===== src/rtl/button_debouncer_pkg.sv =====
// Shared types and helpers for the push-button debouncer.
// Holds the per-channel FSM state encoding and counter-width math.
package button_debouncer_pkg;

    // Per-channel debounce FSM states
    typedef enum logic {
        ST_STABLE   = 1'b0,
        ST_SETTLING = 1'b1
    } db_state_e;

    // $clog2 that never returns 0, so a counter is always at least 1 bit
    function automatic int clog2_safe(input int value);
        int result;
        if (value < 2) begin
            result = 1;
        end else begin
            result = $clog2(value);
        end
        return result;
    endfunction

endpackage


===== src/rtl/button_debounce_chan.sv =====
// One debounced button channel: 2-flop synchronizer, settle FSM,
// stability counter, hold counter and registered event strobes.
module button_debounce_chan
    import button_debouncer_pkg::*;
#(
    parameter int   DEBOUNCE_CYCLES = 1000000,
    parameter int   HOLD_CYCLES     = 50000000,
    parameter logic RELEASED_LEVEL  = 1'b1
) (
    input  logic clk,
    input  logic reset_n,
    input  logic btn_raw,
    output logic btn_db,
    output logic press_pulse,
    output logic release_pulse,
    output logic hold_pulse
);

    localparam int CW = clog2_safe(DEBOUNCE_CYCLES);
    localparam int HW = clog2_safe(HOLD_CYCLES) + 1;

    localparam logic [CW-1:0] CNT_LAST  = CW'(DEBOUNCE_CYCLES - 1);
    localparam logic [CW-1:0] CNT_ONE   = CW'(1);
    localparam logic [HW-1:0] HOLD_LAST = HW'(HOLD_CYCLES);
    localparam logic [HW-1:0] HOLD_ONE  = HW'(1);
    localparam bit            HOLD_EN   = (HOLD_CYCLES > 0);
    localparam bit            INSTANT   = (DEBOUNCE_CYCLES == 1);

    logic           r_sync1;
    logic           r_sync2;
    logic           r_db;
    db_state_e      r_state;
    logic [CW-1:0]  r_cnt;
    logic [HW-1:0]  r_hcnt;
    logic           r_press;
    logic           r_release;
    logic           r_hold;

    logic           w_diff;
    logic           w_accept;
    db_state_e      w_state_nxt;
    logic [CW-1:0]  w_cnt_nxt;
    logic           w_press_nxt;
    logic           w_release_nxt;
    logic           w_pressed;
    logic [HW-1:0]  w_hcnt_inc;
    logic [HW-1:0]  w_hcnt_nxt;
    logic           w_hold_nxt;

    assign w_diff     = (r_sync2 != r_db);
    assign w_pressed  = (r_db != RELEASED_LEVEL);
    assign w_hcnt_inc = r_hcnt + HOLD_ONE;

    // Two-flop synchronizer; released level out of reset avoids a fake edge
    always_ff @(posedge clk) begin
        if (!reset_n) begin
            r_sync1 <= RELEASED_LEVEL;
            r_sync2 <= RELEASED_LEVEL;
        end else begin
            r_sync1 <= btn_raw;
            r_sync2 <= r_sync1;
        end
    end

    // State register: FSM state, settle count, debounced level, strobes
    always_ff @(posedge clk) begin
        if (!reset_n) begin
            r_state   <= ST_STABLE;
            r_cnt     <= '0;
            r_db      <= RELEASED_LEVEL;
            r_press   <= 1'b0;
            r_release <= 1'b0;
        end else begin
            r_state   <= w_state_nxt;
            r_cnt     <= w_cnt_nxt;
            r_press   <= w_press_nxt;
            r_release <= w_release_nxt;
            if (w_accept) begin
                r_db <= r_sync2;
            end
        end
    end

    // Next-state logic: count consecutive mismatches, drop back on a bounce
    always_comb begin
        w_state_nxt = r_state;
        w_cnt_nxt   = r_cnt;
        w_accept    = 1'b0;
        case (r_state)
            ST_STABLE: begin
                w_cnt_nxt = '0;
                if (w_diff) begin
                    if (INSTANT) begin
                        w_accept = 1'b1;
                    end else begin
                        w_state_nxt = ST_SETTLING;
                        w_cnt_nxt   = CNT_ONE;
                    end
                end
            end
            ST_SETTLING: begin
                if (!w_diff) begin
                    w_state_nxt = ST_STABLE;
                    w_cnt_nxt   = '0;
                end else if (r_cnt == CNT_LAST) begin
                    w_accept    = 1'b1;
                    w_state_nxt = ST_STABLE;
                    w_cnt_nxt   = '0;
                end else begin
                    w_cnt_nxt = r_cnt + CNT_ONE;
                end
            end
            default: begin
                w_state_nxt = ST_STABLE;
                w_cnt_nxt   = '0;
            end
        endcase
    end

    // Output logic: direction of the accepted level picks the strobe
    always_comb begin
        w_press_nxt   = 1'b0;
        w_release_nxt = 1'b0;
        if (w_accept) begin
            if (r_sync2 == RELEASED_LEVEL) begin
                w_release_nxt = 1'b1;
            end else begin
                w_press_nxt = 1'b1;
            end
        end
    end

    // Hold counter next value: saturates so only one hold strobe per press
    always_comb begin
        w_hcnt_nxt = '0;
        w_hold_nxt = 1'b0;
        if (HOLD_EN && w_pressed) begin
            if (r_hcnt != HOLD_LAST) begin
                w_hcnt_nxt = w_hcnt_inc;
                w_hold_nxt = (w_hcnt_inc == HOLD_LAST);
            end else begin
                w_hcnt_nxt = r_hcnt;
            end
        end
    end

    // Hold counter and hold strobe registers
    always_ff @(posedge clk) begin
        if (!reset_n) begin
            r_hcnt <= '0;
            r_hold <= 1'b0;
        end else begin
            r_hcnt <= w_hcnt_nxt;
            r_hold <= w_hold_nxt;
        end
    end

    assign btn_db        = r_db;
    assign press_pulse   = r_press;
    assign release_pulse = r_release;
    assign hold_pulse    = r_hold;

endmodule


===== src/rtl/button_debouncer.sv =====
// Multi-channel push-button conditioner feeding the button PIO in_port.
// Each channel is debounced independently by button_debounce_chan.
module button_debouncer
    import button_debouncer_pkg::*;
#(
    parameter int   WIDTH           = 2,
    parameter int   DEBOUNCE_CYCLES = 1000000,
    parameter int   HOLD_CYCLES     = 50000000,
    parameter logic RELEASED_LEVEL  = 1'b1
) (
    input  logic             clk,
    input  logic             reset_n,
    input  logic [WIDTH-1:0] btn_raw,
    output logic [WIDTH-1:0] btn_db,
    output logic [WIDTH-1:0] press_pulse,
    output logic [WIDTH-1:0] release_pulse,
    output logic [WIDTH-1:0] hold_pulse
);

    logic [WIDTH-1:0] w_db;
    logic [WIDTH-1:0] w_press;
    logic [WIDTH-1:0] w_release;
    logic [WIDTH-1:0] w_hold;

    // One independent debounce channel per button
    for (genvar g = 0; g < WIDTH; g++) begin : g_chan
        button_debounce_chan #(
            .DEBOUNCE_CYCLES (DEBOUNCE_CYCLES),
            .HOLD_CYCLES     (HOLD_CYCLES),
            .RELEASED_LEVEL  (RELEASED_LEVEL)
        ) u_chan (
            .clk           (clk),
            .reset_n       (reset_n),
            .btn_raw       (btn_raw[g]),
            .btn_db        (w_db[g]),
            .press_pulse   (w_press[g]),
            .release_pulse (w_release[g]),
            .hold_pulse    (w_hold[g])
        );
    end

    assign btn_db        = w_db;
    assign press_pulse   = w_press;
    assign release_pulse = w_release;
    assign hold_pulse    = w_hold;

endmodule


===== config.mk =====
export PLATFORM = asap7
export DESIGN_NAME = button_debouncer
export DESIGN_NICKNAME = d
export VERILOG_FILES = /design/src/rtl/button_debouncer_pkg.sv /design/src/rtl/button_debounce_chan.sv /design/src/rtl/button_debouncer.sv
export SDC_FILE = /design/constraint.sdc
export NUM_CORES = 1
export LEC_CHECK = 0
export BUFFER_PORTS_ARGS = -buffer_cell BUFx2_ASAP7_75t_R
export CORE_AREA = 1 1 11.7 11.9
export CORNER = TC
export CTS_BUF_LIST = BUFx4_ASAP7_75t_R BUFx8_ASAP7_75t_R BUFx16f_ASAP7_75t_R
export DETAILED_ROUTE_END_ITERATION = 10
export DIE_AREA = 0 0 12.7 12.9
export PLACE_DENSITY = 0.78
export SLEW_MARGIN = 20
export SYNTH_ARGS = -nofsm -noshare
export SYNTH_HDL_FRONTEND = slang
export SYNTH_HIERARCHICAL = 1
export SYNTH_MINIMUM_KEEP_SIZE = 0
export SYNTH_SLANG_ARGS = --single-unit

===== constraint.sdc =====
# times in ps, capacitances in fF
create_clock -name clk -period 370 [get_ports clk]
set_input_delay 74 -clock clk [delete_from_list [all_inputs] [get_ports clk]]
set_output_delay 74 -clock clk [all_outputs]
set_load 0.5 [all_outputs]

==> results.sh, run 1 <==
export IMPL_gp_congestion=0.516
export IMPL_cts_sinks=108
export IMPL_most_common_layout_cells="108 x DFFHQNx1, 66 x AND3x1, 52 x NAND2x1"
export IMPL_powerDensity_nw_per_um2=7080
export IMPL_dp_hpwl_um=709
export IMPL_cts_root_buf="BUFx4"
export IMPL_finalWirelength_um=989
export IMPL_multi_input_area_sq_um=34.6
export IMPL_path_clk_slew_ps=29
export IMPL_yosys_top_cells_area="DFFHQNx1 46%, AND3x1 8.4%, NAND2x1 6.6%"
export IMPL_leakage_nw=66.8
export IMPL_drc=0
export IMPL_worst_pin_slew_ps=110
export IMPL_critPathKind="reg2reg"
export IMPL_start_util_pct=60.1
export IMPL_synthDistinctLibCells=25
export IMPL_largest_reg_flops=54
export IMPL_vias_per_cell=6.94
export IMPL_endpoint_kind="flip-flop"
export IMPL_timing_final_crit_share_pct=93.4
export IMPL_cts_tree="done"
export IMPL_avgRoutedWirePerCell_um=1.61
export IMPL_dpl_cell_count=601
export IMPL_wl_m4_um=44
export IMPL_final_common_cell="DFFHQNx1"
export IMPL_final_min_clock_period_ps=346
export IMPL_antenna_left=0
export IMPL_clk_latency_ps=66
export IMPL_die_x_um=12.7
export IMPL_dp_worst_setup_slack_ps=18.0
export IMPL_io_pins=12
export IMPL_dr_pass1_iters=3
export IMPL_setup_slack_ps=24.5
export IMPL_irDropWorstVdd_v=0.00450
export IMPL_vias=4278
export IMPL_grt_first_pass_wirelength_um=1730
export IMPL_die_y_um=12.9
export IMPL_avgSynthCellArea_sq_um=0.135
export IMPL_ys_warnings_count=34
export IMPL_syn_nets=516
export IMPL_holdWs_ps=20.9
export IMPL_die_area_sq_um=164
export IMPL_area_delta_synth_final_pct=6.80
export IMPL_reg_top3="g_chan.u_chan/r_hcnt (54), g_chan.u_chan/r_cnt (40)"
export IMPL_rsz0062_at_grt="false"
export IMPL_max_freq_ghz=2.89
export IMPL_final_layout_size_suffix_gt1_share_pct=24.1
export IMPL_netlist_instances=512
export IMPL_finalHoldViolCount=0
export IMPL_top_layer="M5"
export IMPL_run_status="completed"
export IMPL_antenna_cells=0
export IMPL_synth_area_sq_um=69.0
export IMPL_cp_arrival_ps=398
export IMPL_yosysTopAreaCell="DFFHQNx1"
export IMPL_num_rows=40
export IMPL_grt_max_degree=19
export IMPL_grt_pass1_vias=4074
export IMPL_post_cts_setup_buffer_count=0
export IMPL_fillers=582
export IMPL_numCtsBuffers=9
export IMPL_skew_ps=5.29
export IMPL_grt_total_usage_pct=7.74
export IMPL_hold_class="in2reg"
export IMPL_top_register="g_chan.u_chan/r_hcnt"
export IMPL_port_buffers=11
export IMPL_coreArea_sq_um=115
export IMPL_grt_overflow=0
export IMPL_cts_buffer_depth=2
export IMPL_nets=536
export IMPL_start_kind="flip-flop"
export IMPL_cp_required_ps=423
export IMPL_stdcell_count=616
export IMPL_setup_violations_final=0
export IMPL_tns_ps=0
export IMPL_slew_limit_headroom_pct=65.8
export IMPL_routed_wl_m3_um=487
export IMPL_drt_iter0_drc=111
export IMPL_slew_violations=0
export IMPL_synth_seq_cells=108
export IMPL_worstPathMaxFanout=9
export IMPL_maxCapViolCount=0
export IMPL_ys_seq_area_share_pct=45.6
export IMPL_ctsHtreeMaxLevel=3
export IMPL_synth_top_area_share_pct=45.6
export IMPL_wl_m2_um=439
export IMPL_seqCellArea_sq_um=31.5
-- critical path, cell delays in order (launching register included) --
cell and delay [ps]:
DFFHQNx1 77, OR4x1 64, OR2x2 45, OAI21x1 21, AND5x1 43, AND5x1 40, AND5x1 42
-- final timing paths --
kind / startpoint / to / slack, ps / cells after the start
max: g_chan[1].u_chan/r_hcnt[0] / g_chan[1].u_chan/hold_pulse / 24 / 6
max reg2reg: g_chan[1].u_chan/r_hcnt[0] / g_chan[1].u_chan/hold_pulse / 24 / 6
min reg2reg: g_chan[0].u_chan/r_sync1 / g_chan[0].u_chan/r_sync2 / 43 / 1
min: btn_raw[1] / g_chan[1].u_chan/r_sync1 / 21 / 3
-- through the flow --
stage                     power, mW  utilization (%)  cell area (sq um)
final                         0.521             64.1               73.7
after global routing          0.534             64.1               73.7
after CTS                     0.524             64.1               73.6
after detailed placement      0.363             62.8               72.1
after global placement        0.363             62.8               72.1
after floorplan               0.362                -               69.0
-- cells by family (layout without fill, tap and decap cells) --
kind of cell	count (synthesis)	count (layout)	synth area share, %
xor gates and xnor gates	24	24	5.58
DFF	108	108	45.6
AOI/OAI and AO/OA	42	42	7.23
and+or+nand+nor	280	280	37.3
buffers and inverters	58	82	4.23
-- metal layers --
metal / global-route usage (%) / vias up
M1: - / 1808
M2: 18.2 / 2323
M3: 15.4 / 128
M4: 1.80 / 19
M5: 2.45 / 0
M6: 0 / 0
M7: 0 / -
-- cell usage after synthesis --
library cell	n
XNOR2x2	4
OR3x1	40
INVx1	46
AND3x2	2
BUFx3	2
XOR2x2	20
AND5x1	12
OA211x2	10
NAND2x1	52
AOI21x1	4
NOR2x1	14
NOR3x1	2
AND2x2	28
AND4x1	14
OR4x2	2
AND3x1	66
AO21x1	4
OR4x1	18
OA31x2	2
OR2x2	22
DFFHQNx1	108
OR5x1	6
OAI21x1	22
BUFx2	10
OR3x2	2
-- layout make-up --
| type | count | area share [%] |
|---|---|---|
| sequential | 108 | 42.7 |
| timing repair buffer | 21 | 2.28 |
| multi-input combinational | 346 | 47.0 |
| inverter | 46 | 2.73 |
| clock buffer | 13 | 1.90 |
| tap | 80 | 3.17 |
| clock inverter | 2 | 0.178 |
-- what timing repair did --
action,CTS,global route
setup endpoints to repair,0,2
hold buffers,0,0
resized for setup,0,1
hold endpoints to repair,0,0
-- power by group --
| group | switching (mW) | internal (mW) | total (mW) |
|---|---|---|---|
| clock | 0.104 | 0.0692 | 0.173 |
| sequential | 0.000597 | 0.343 | 0.344 |
| combinational | 0.00211 | 0.00173 | 0.00388 |
No activity file was read; power rests on OpenSTA's default activity.
==> run 2: changes to the inputs <==
- clock period: 370 -> 360 ps (I/O delays scaled with it)
==> results.sh, run 2 (same netlist as run 1, synthesis figures left out) <==
export IMPL_num_rows=40
export IMPL_worstPathMaxFanout=9
export IMPL_wl_m4_um=51
export IMPL_r2r_end="g_chan[0].u_chan/hold_pulse"
export IMPL_dpl_cell_count=610
export IMPL_final_core_util_pct=64.9
export IMPL_start_util_pct=60.1
export IMPL_worst_pin_slew_ps=77.5
export IMPL_grt_pass1_vias=4031
export IMPL_worstSetupEndpoint="g_chan[0].u_chan/hold_pulse"
export IMPL_cts_root_buf="BUFx4"
export IMPL_slowest_stage="DFFHQNx1"
export IMPL_path_clk_slew_ps=31
export IMPL_place_area_sq_um=72.9
export IMPL_gp_congestion=0.517
export IMPL_tns_ps=0
export IMPL_crit_chain="OR4x1 > OR2x2 > OAI21x1 > AND5x1 > AND5x1 > AND5x1"
export IMPL_dr_pass1_iters=3
export IMPL_holdWs_ps=17.6
export IMPL_startpoint="g_chan[0].u_chan/r_hcnt[1]"
export IMPL_vias=4330
export IMPL_grt_max_degree=19
export IMPL_routed_wl_m3_um=479
export IMPL_start_kind="flip-flop"
export IMPL_nets=545
export IMPL_dp_worst_setup_slack_ps=20.8
export IMPL_rsz0062_at_grt="false"
export IMPL_top_register="g_chan.u_chan/r_hcnt"
export IMPL_post_cts_setup_buffer_count=0
export IMPL_irDropWorstVdd_v=0.00437
export IMPL_timing_final_crit_share_pct=95.5
export IMPL_cts_tree="done"
export IMPL_grt_first_pass_wirelength_um=1740
export IMPL_cp_top_family="simple AND/OR/NAND/NOR gates"
export IMPL_die_area_sq_um=164
export IMPL_wl_m2_um=453
export IMPL_dp_hpwl_um=719
export IMPL_post_cts_resize_count=0
export IMPL_slew_violations=0
export IMPL_critPathKind="reg2reg"
export IMPL_final_min_clock_period_ps=344
export IMPL_crit_cells=6
export IMPL_max_freq_ghz=2.91
export IMPL_grt_overflow=0
export IMPL_avgRoutedWirePerCell_um=1.60
export IMPL_port_buffers=11
export IMPL_critPathMostFrequentCell="AND5x1"
export IMPL_maxCapViolCount=0
export IMPL_setup_violations_final=0
export IMPL_top_layer="M5"
export IMPL_powerDensity_nw_per_um2=7390
export IMPL_area_delta_synth_final_pct=8.14
export IMPL_leakage_nw=68.9
export IMPL_cts_buffer_depth=2
export IMPL_final_layout_size_suffix_gt1_share_pct=25.1
export IMPL_max_stage_delay_ps=74
export IMPL_r2r_start="g_chan[0].u_chan/r_hcnt[1]"
export IMPL_reg_top3="g_chan.u_chan/r_hcnt (54), g_chan.u_chan/r_cnt (40)"
export IMPL_coreArea_sq_um=115
export IMPL_die_x_um=12.7
export IMPL_cts_sinks=108
export IMPL_post_route_cell_area_sq_um=74.6
export IMPL_final_common_cell="DFFHQNx1"
export IMPL_antenna_cells=0
export IMPL_run_status="completed"
export IMPL_grt_total_usage_pct=7.84
export IMPL_hold_buffers=0
export IMPL_r2r_setup_slack_ps=16
export IMPL_hold_class="in2reg"
export IMPL_io_pins=12
export IMPL_die_y_um=12.9
export IMPL_total_power_mw=0.551
export IMPL_largest_reg_flops=54
export IMPL_finalWirelength_um=1000
export IMPL_ctsHtreeMaxLevel=3
export IMPL_reg2regPathDepth=6
export IMPL_most_common_layout_cells="108 x DFFHQNx1, 66 x AND3x1, 52 x NAND2x1"
export IMPL_skew_ps=4.91
export IMPL_numCtsBuffers=9
export IMPL_stdcell_count=625
export IMPL_clk_latency_ps=67
export IMPL_path_buf_inv=0
export IMPL_endpoint_kind="flip-flop"
export IMPL_antenna_left=0
export IMPL_setup_slack_ps=16.3
export IMPL_drt_iter0_drc=123
export IMPL_cp_arrival_ps=397
export IMPL_cp_required_ps=413
export IMPL_drc=0
export IMPL_vias_per_cell=6.93
export IMPL_slew_limit_headroom_pct=75.8
export IMPL_finalHoldViolCount=0
## run 2: worst min path at each step
stage / depth (start not counted) / end / start
5_1_grt: 3 / g_chan[0].u_chan/r_sync1 / btn_raw[0]
6_report: 3 / g_chan[0].u_chan/r_sync1 / btn_raw[0]
4_1_cts: 3 / g_chan[0].u_chan/r_sync1 / btn_raw[0]
2_1_floorplan: 1 / g_chan[0].u_chan/r_sync2 / g_chan[0].u_chan/r_sync1
3_5_place_dp: 1 / g_chan[1].u_chan/r_sync2 / g_chan[1].u_chan/r_sync1
3_3_place_gp: 1 / g_chan[0].u_chan/r_sync2 / g_chan[0].u_chan/r_sync1
## run 2: area by class of cell
type,count,area (sq um)
clock buffer,11,1.34
clock inverter,4,0.379
fill,610,40.3
inverter,46,2.01
multi-input combinational,346,34.6
sequential,108,31.5
tap,80,2.33
timing repair buffer,30,2.46
## run 2: routing by layer
metal	track usage, %	vias to the layer above
M5	2.12	0
M1	-	1826
M3	15.0	145
M6	0	0
M2	19.1	2341
M4	2.12	18
M7	0	-
## run 2: where the power goes
part / total, mW / switching [mW] / internal [mW]
clock network: 0.194 / 0.119 / 0.0754
logic: 0.00402 / 0.00216 / 0.00181
registers: 0.353 / 0.000584 / 0.353
## run 2: worst min-delay path, delay by kind of cell
kind | cells | cell delay [ps]
buf+inv | 2 | 23
simple gates | 1 | 7
==> run 3: changes to the inputs <==
- ABC_AREA: not set -> 1
- CORE_AREA: 1 1 11.7 11.9 -> 1 1 13.2 13.4
- DIE_AREA: 0 0 12.7 12.9 -> 0 0 14.2 14.4
- PLACE_DENSITY: 0.78 -> 0.79
==> results.sh, run 3 <==
export IMPL_run_status="completed"
export IMPL_yosys_top_cells_area="DFFHQNx1 34%, NAND2x1 11%, NOR2x1 10%"
export IMPL_netlist_instances=730
export IMPL_cts_sinks=108
export IMPL_cts_root_buf="BUFx4"
export IMPL_slew_violations=0
export IMPL_grt_first_pass_wirelength_um=2240
export IMPL_max_freq_ghz=3.22
export IMPL_die_y_um=14.4
export IMPL_dpl_cell_count=829
export IMPL_ctsHtreeMaxLevel=3
export IMPL_leakage_nw=82.3
export IMPL_min_from="btn_raw[0]"
export IMPL_post_cts_resize_count=0
export IMPL_cts_tree="done"
export IMPL_maxCapViolCount=0
export IMPL_die_area_sq_um=204
export IMPL_nets=754
export IMPL_most_common_layout_cells="112 x NAND2x1, 108 x DFFHQNx1, 106 x NOR2x1"
export IMPL_antenna_cells=0
export IMPL_hold_buffers=0
export IMPL_reg2regPathDepth=9
export IMPL_fillers=765
export IMPL_avgSynthCellArea_sq_um=0.125
export IMPL_area_delta_synth_final_pct=5.43
export IMPL_vias_per_cell=6.32
export IMPL_largest_reg_flops=54
export IMPL_start_util_pct=61.8
export IMPL_finalHoldViolCount=0
export IMPL_num_rows=45
export IMPL_tns_ps=0
export IMPL_skew_ps=5.57
export IMPL_synth_most_common_cell="NAND2x1"
export IMPL_io_pins=12
export IMPL_final_layout_size_suffix_gt1_share_pct=26.9
export IMPL_cts_buffer_depth=2
export IMPL_ys_async_sr_fraction_pct=0
export IMPL_synthTopCellsByCount="112 x NAND2x1, 108 x DFFHQNx1, 106 x NOR2x1"
export IMPL_hold_path_depth=3
export IMPL_grt_total_usage_pct=8.32
export IMPL_reg_top3="g_chan.u_chan/r_hcnt (54), g_chan.u_chan/r_cnt (40)"
export IMPL_stdcell_count=845
export IMPL_port_buffers=11
export IMPL_dp_hpwl_um=1030
export IMPL_grt_max_degree=20
export IMPL_gp_congestion=0.529
export IMPL_powerDensity_nw_per_um2=5980
export IMPL_setup_violations_final=0
export IMPL_syn_nets=734
export IMPL_drt_iter0_drc=96
export IMPL_dp_worst_setup_slack_ps=43.0
export IMPL_synth_top_area_share_pct=34.5
export IMPL_start_kind="flip-flop"
export IMPL_grt_pass1_vias=5236
export IMPL_vias=5341
export IMPL_top_register="g_chan.u_chan/r_hcnt"
export IMPL_slew_limit_headroom_pct=71.8
export IMPL_path_clk_slew_ps=32
export IMPL_cp_arrival_ps=367
export IMPL_synth_area_sq_um=91.3
export IMPL_ys_seq_area_share_pct=34.5
export IMPL_r2r_start="g_chan[1].u_chan/r_cnt[0]"
export IMPL_final_min_clock_period_ps=310
export IMPL_post_cts_setup_buffer_count=0
export IMPL_timing_final_crit_share_pct=86.2
export IMPL_synth_flop_cell="DFFHQNx1"
export IMPL_grt_overflow=0
export IMPL_rsz0062_at_grt="false"
export IMPL_clk_latency_ps=68
export IMPL_final_common_cell="NAND2x1"
export IMPL_drc=0
export IMPL_total_power_mw=0.575
export IMPL_die_x_um=14.2
export IMPL_worstPathMaxFanout=18
export IMPL_avgRoutedWirePerCell_um=1.56
export IMPL_cp_required_ps=417
export IMPL_numCtsBuffers=9
export IMPL_yosysTopAreaCell="DFFHQNx1"
export IMPL_hold_class="in2reg"
export IMPL_antenna_left=0
export IMPL_irDropWorstVdd_v=0.00225
export IMPL_r2r_end="g_chan[1].u_chan/r_cnt[10]"
export IMPL_finalWirelength_um=1320
export IMPL_ys_warnings_count=34
export IMPL_synthDistinctLibCells=32
export IMPL_worst_pin_slew_ps=90.1
export IMPL_dr_pass1_iters=4
export IMPL_critPathKind="reg2reg"
export IMPL_coreArea_sq_um=148
export IMPL_synth_seq_cells=108
export IMPL_setup_slack_ps=49.8
export IMPL_endpoint_kind="flip-flop"
export IMPL_worstHoldEndpoint="g_chan[0].u_chan/r_sync1"
export IMPL_r2r_setup_slack_ps=50
## run 3: cell types whose count changed after synthesis, moves of 20 or more
cell,previous run,this run
OR2x2,22,2
INVx1,46,96
NOR2x1,14,106
OR3x1,40,4
NAND2x2,0,26
AND3x1,66,30
NOR2x2,0,26
NAND2x1,52,112
## run 3: layout make-up
class                   count  area, sq um  area share (%)
clock buffers              12         1.59            1.65
inverters                 108         4.93            5.12
multi-input cells         510         54.2            56.3
clock inverters             4        0.437           0.454
well taps                  90         2.62            2.73
repair buffers             13        0.977            1.01
flip-flops and latches    108         31.5            32.7
## run 3: how the worst max path moves through the flow
| stage | from | cells past startpoint | to | slack, ps |
|---|---|---|---|---|
| after floorplan | g_chan[0].u_chan/r_cnt[0] | 9 | g_chan[0].u_chan/r_cnt[9] | 76 |
| after global placement | reset_n | 8 | g_chan[0].u_chan/r_cnt[10] | 49 |
| after detailed placement | reset_n | 8 | g_chan[0].u_chan/r_cnt[10] | 43 |
| after CTS | g_chan[0].u_chan/r_cnt[0] | 9 | g_chan[0].u_chan/r_cnt[10] | 51 |
| after global routing | g_chan[0].u_chan/r_cnt[0] | 9 | g_chan[0].u_chan/r_cnt[10] | 37 |
| final | g_chan[1].u_chan/r_cnt[0] | 9 | g_chan[1].u_chan/r_cnt[10] | 50 |
## run 3: per-stage QoR
stage | util (%) | cell area, sq um | hold slack, ps
final | 65.2 | 96.3 | 16.3
after global routing | 65.2 | 96.3 | 12.0
after CTS | 65.2 | 96.3 | 14.4
after detailed placement | 63.8 | 94.2 | 47.2
after global placement | 63.8 | 94.2 | 46.6
after floorplan | - | 91.3 | 45.1
## run 3: power breakdown
group / internal, mW / switching (mW)
clock: 0.0904 / 0.127
combinational: 0.00175 / 0.00211
sequential: 0.353 / 0.000922
total: 0.445 / 0.130
## run 3: worst max-delay path, cell delays in order (launching register included)
cell and delay [ps]:
DFFHQNx1 76, NOR2x2 24, NAND2x2 17, OR3x2 25, NOR2x2 17, NAND2x2 20, NOR2x2 19, NOR2x2 43
OA21x2 34, AND2x2 19
## run 3: metal layers
metal	wire length [um]	GRT usage [%]	part of all wire, %
M3	669	17.0	51
M5	21	2.30	1.6
M4	71	1.58	5.4
M7	0	0	0
M2	555	19.5	42
M6	0	0	0
## run 3: cell families after synthesis
family	count (synthesis)	synth area share, %
AO/OA/AOI/OAI	80	9.61
XOR/XNOR	12	2.17
buffers and inverters	112	6.13
flip-flops	108	34.5
AND/OR/NAND/NOR	418	47.6
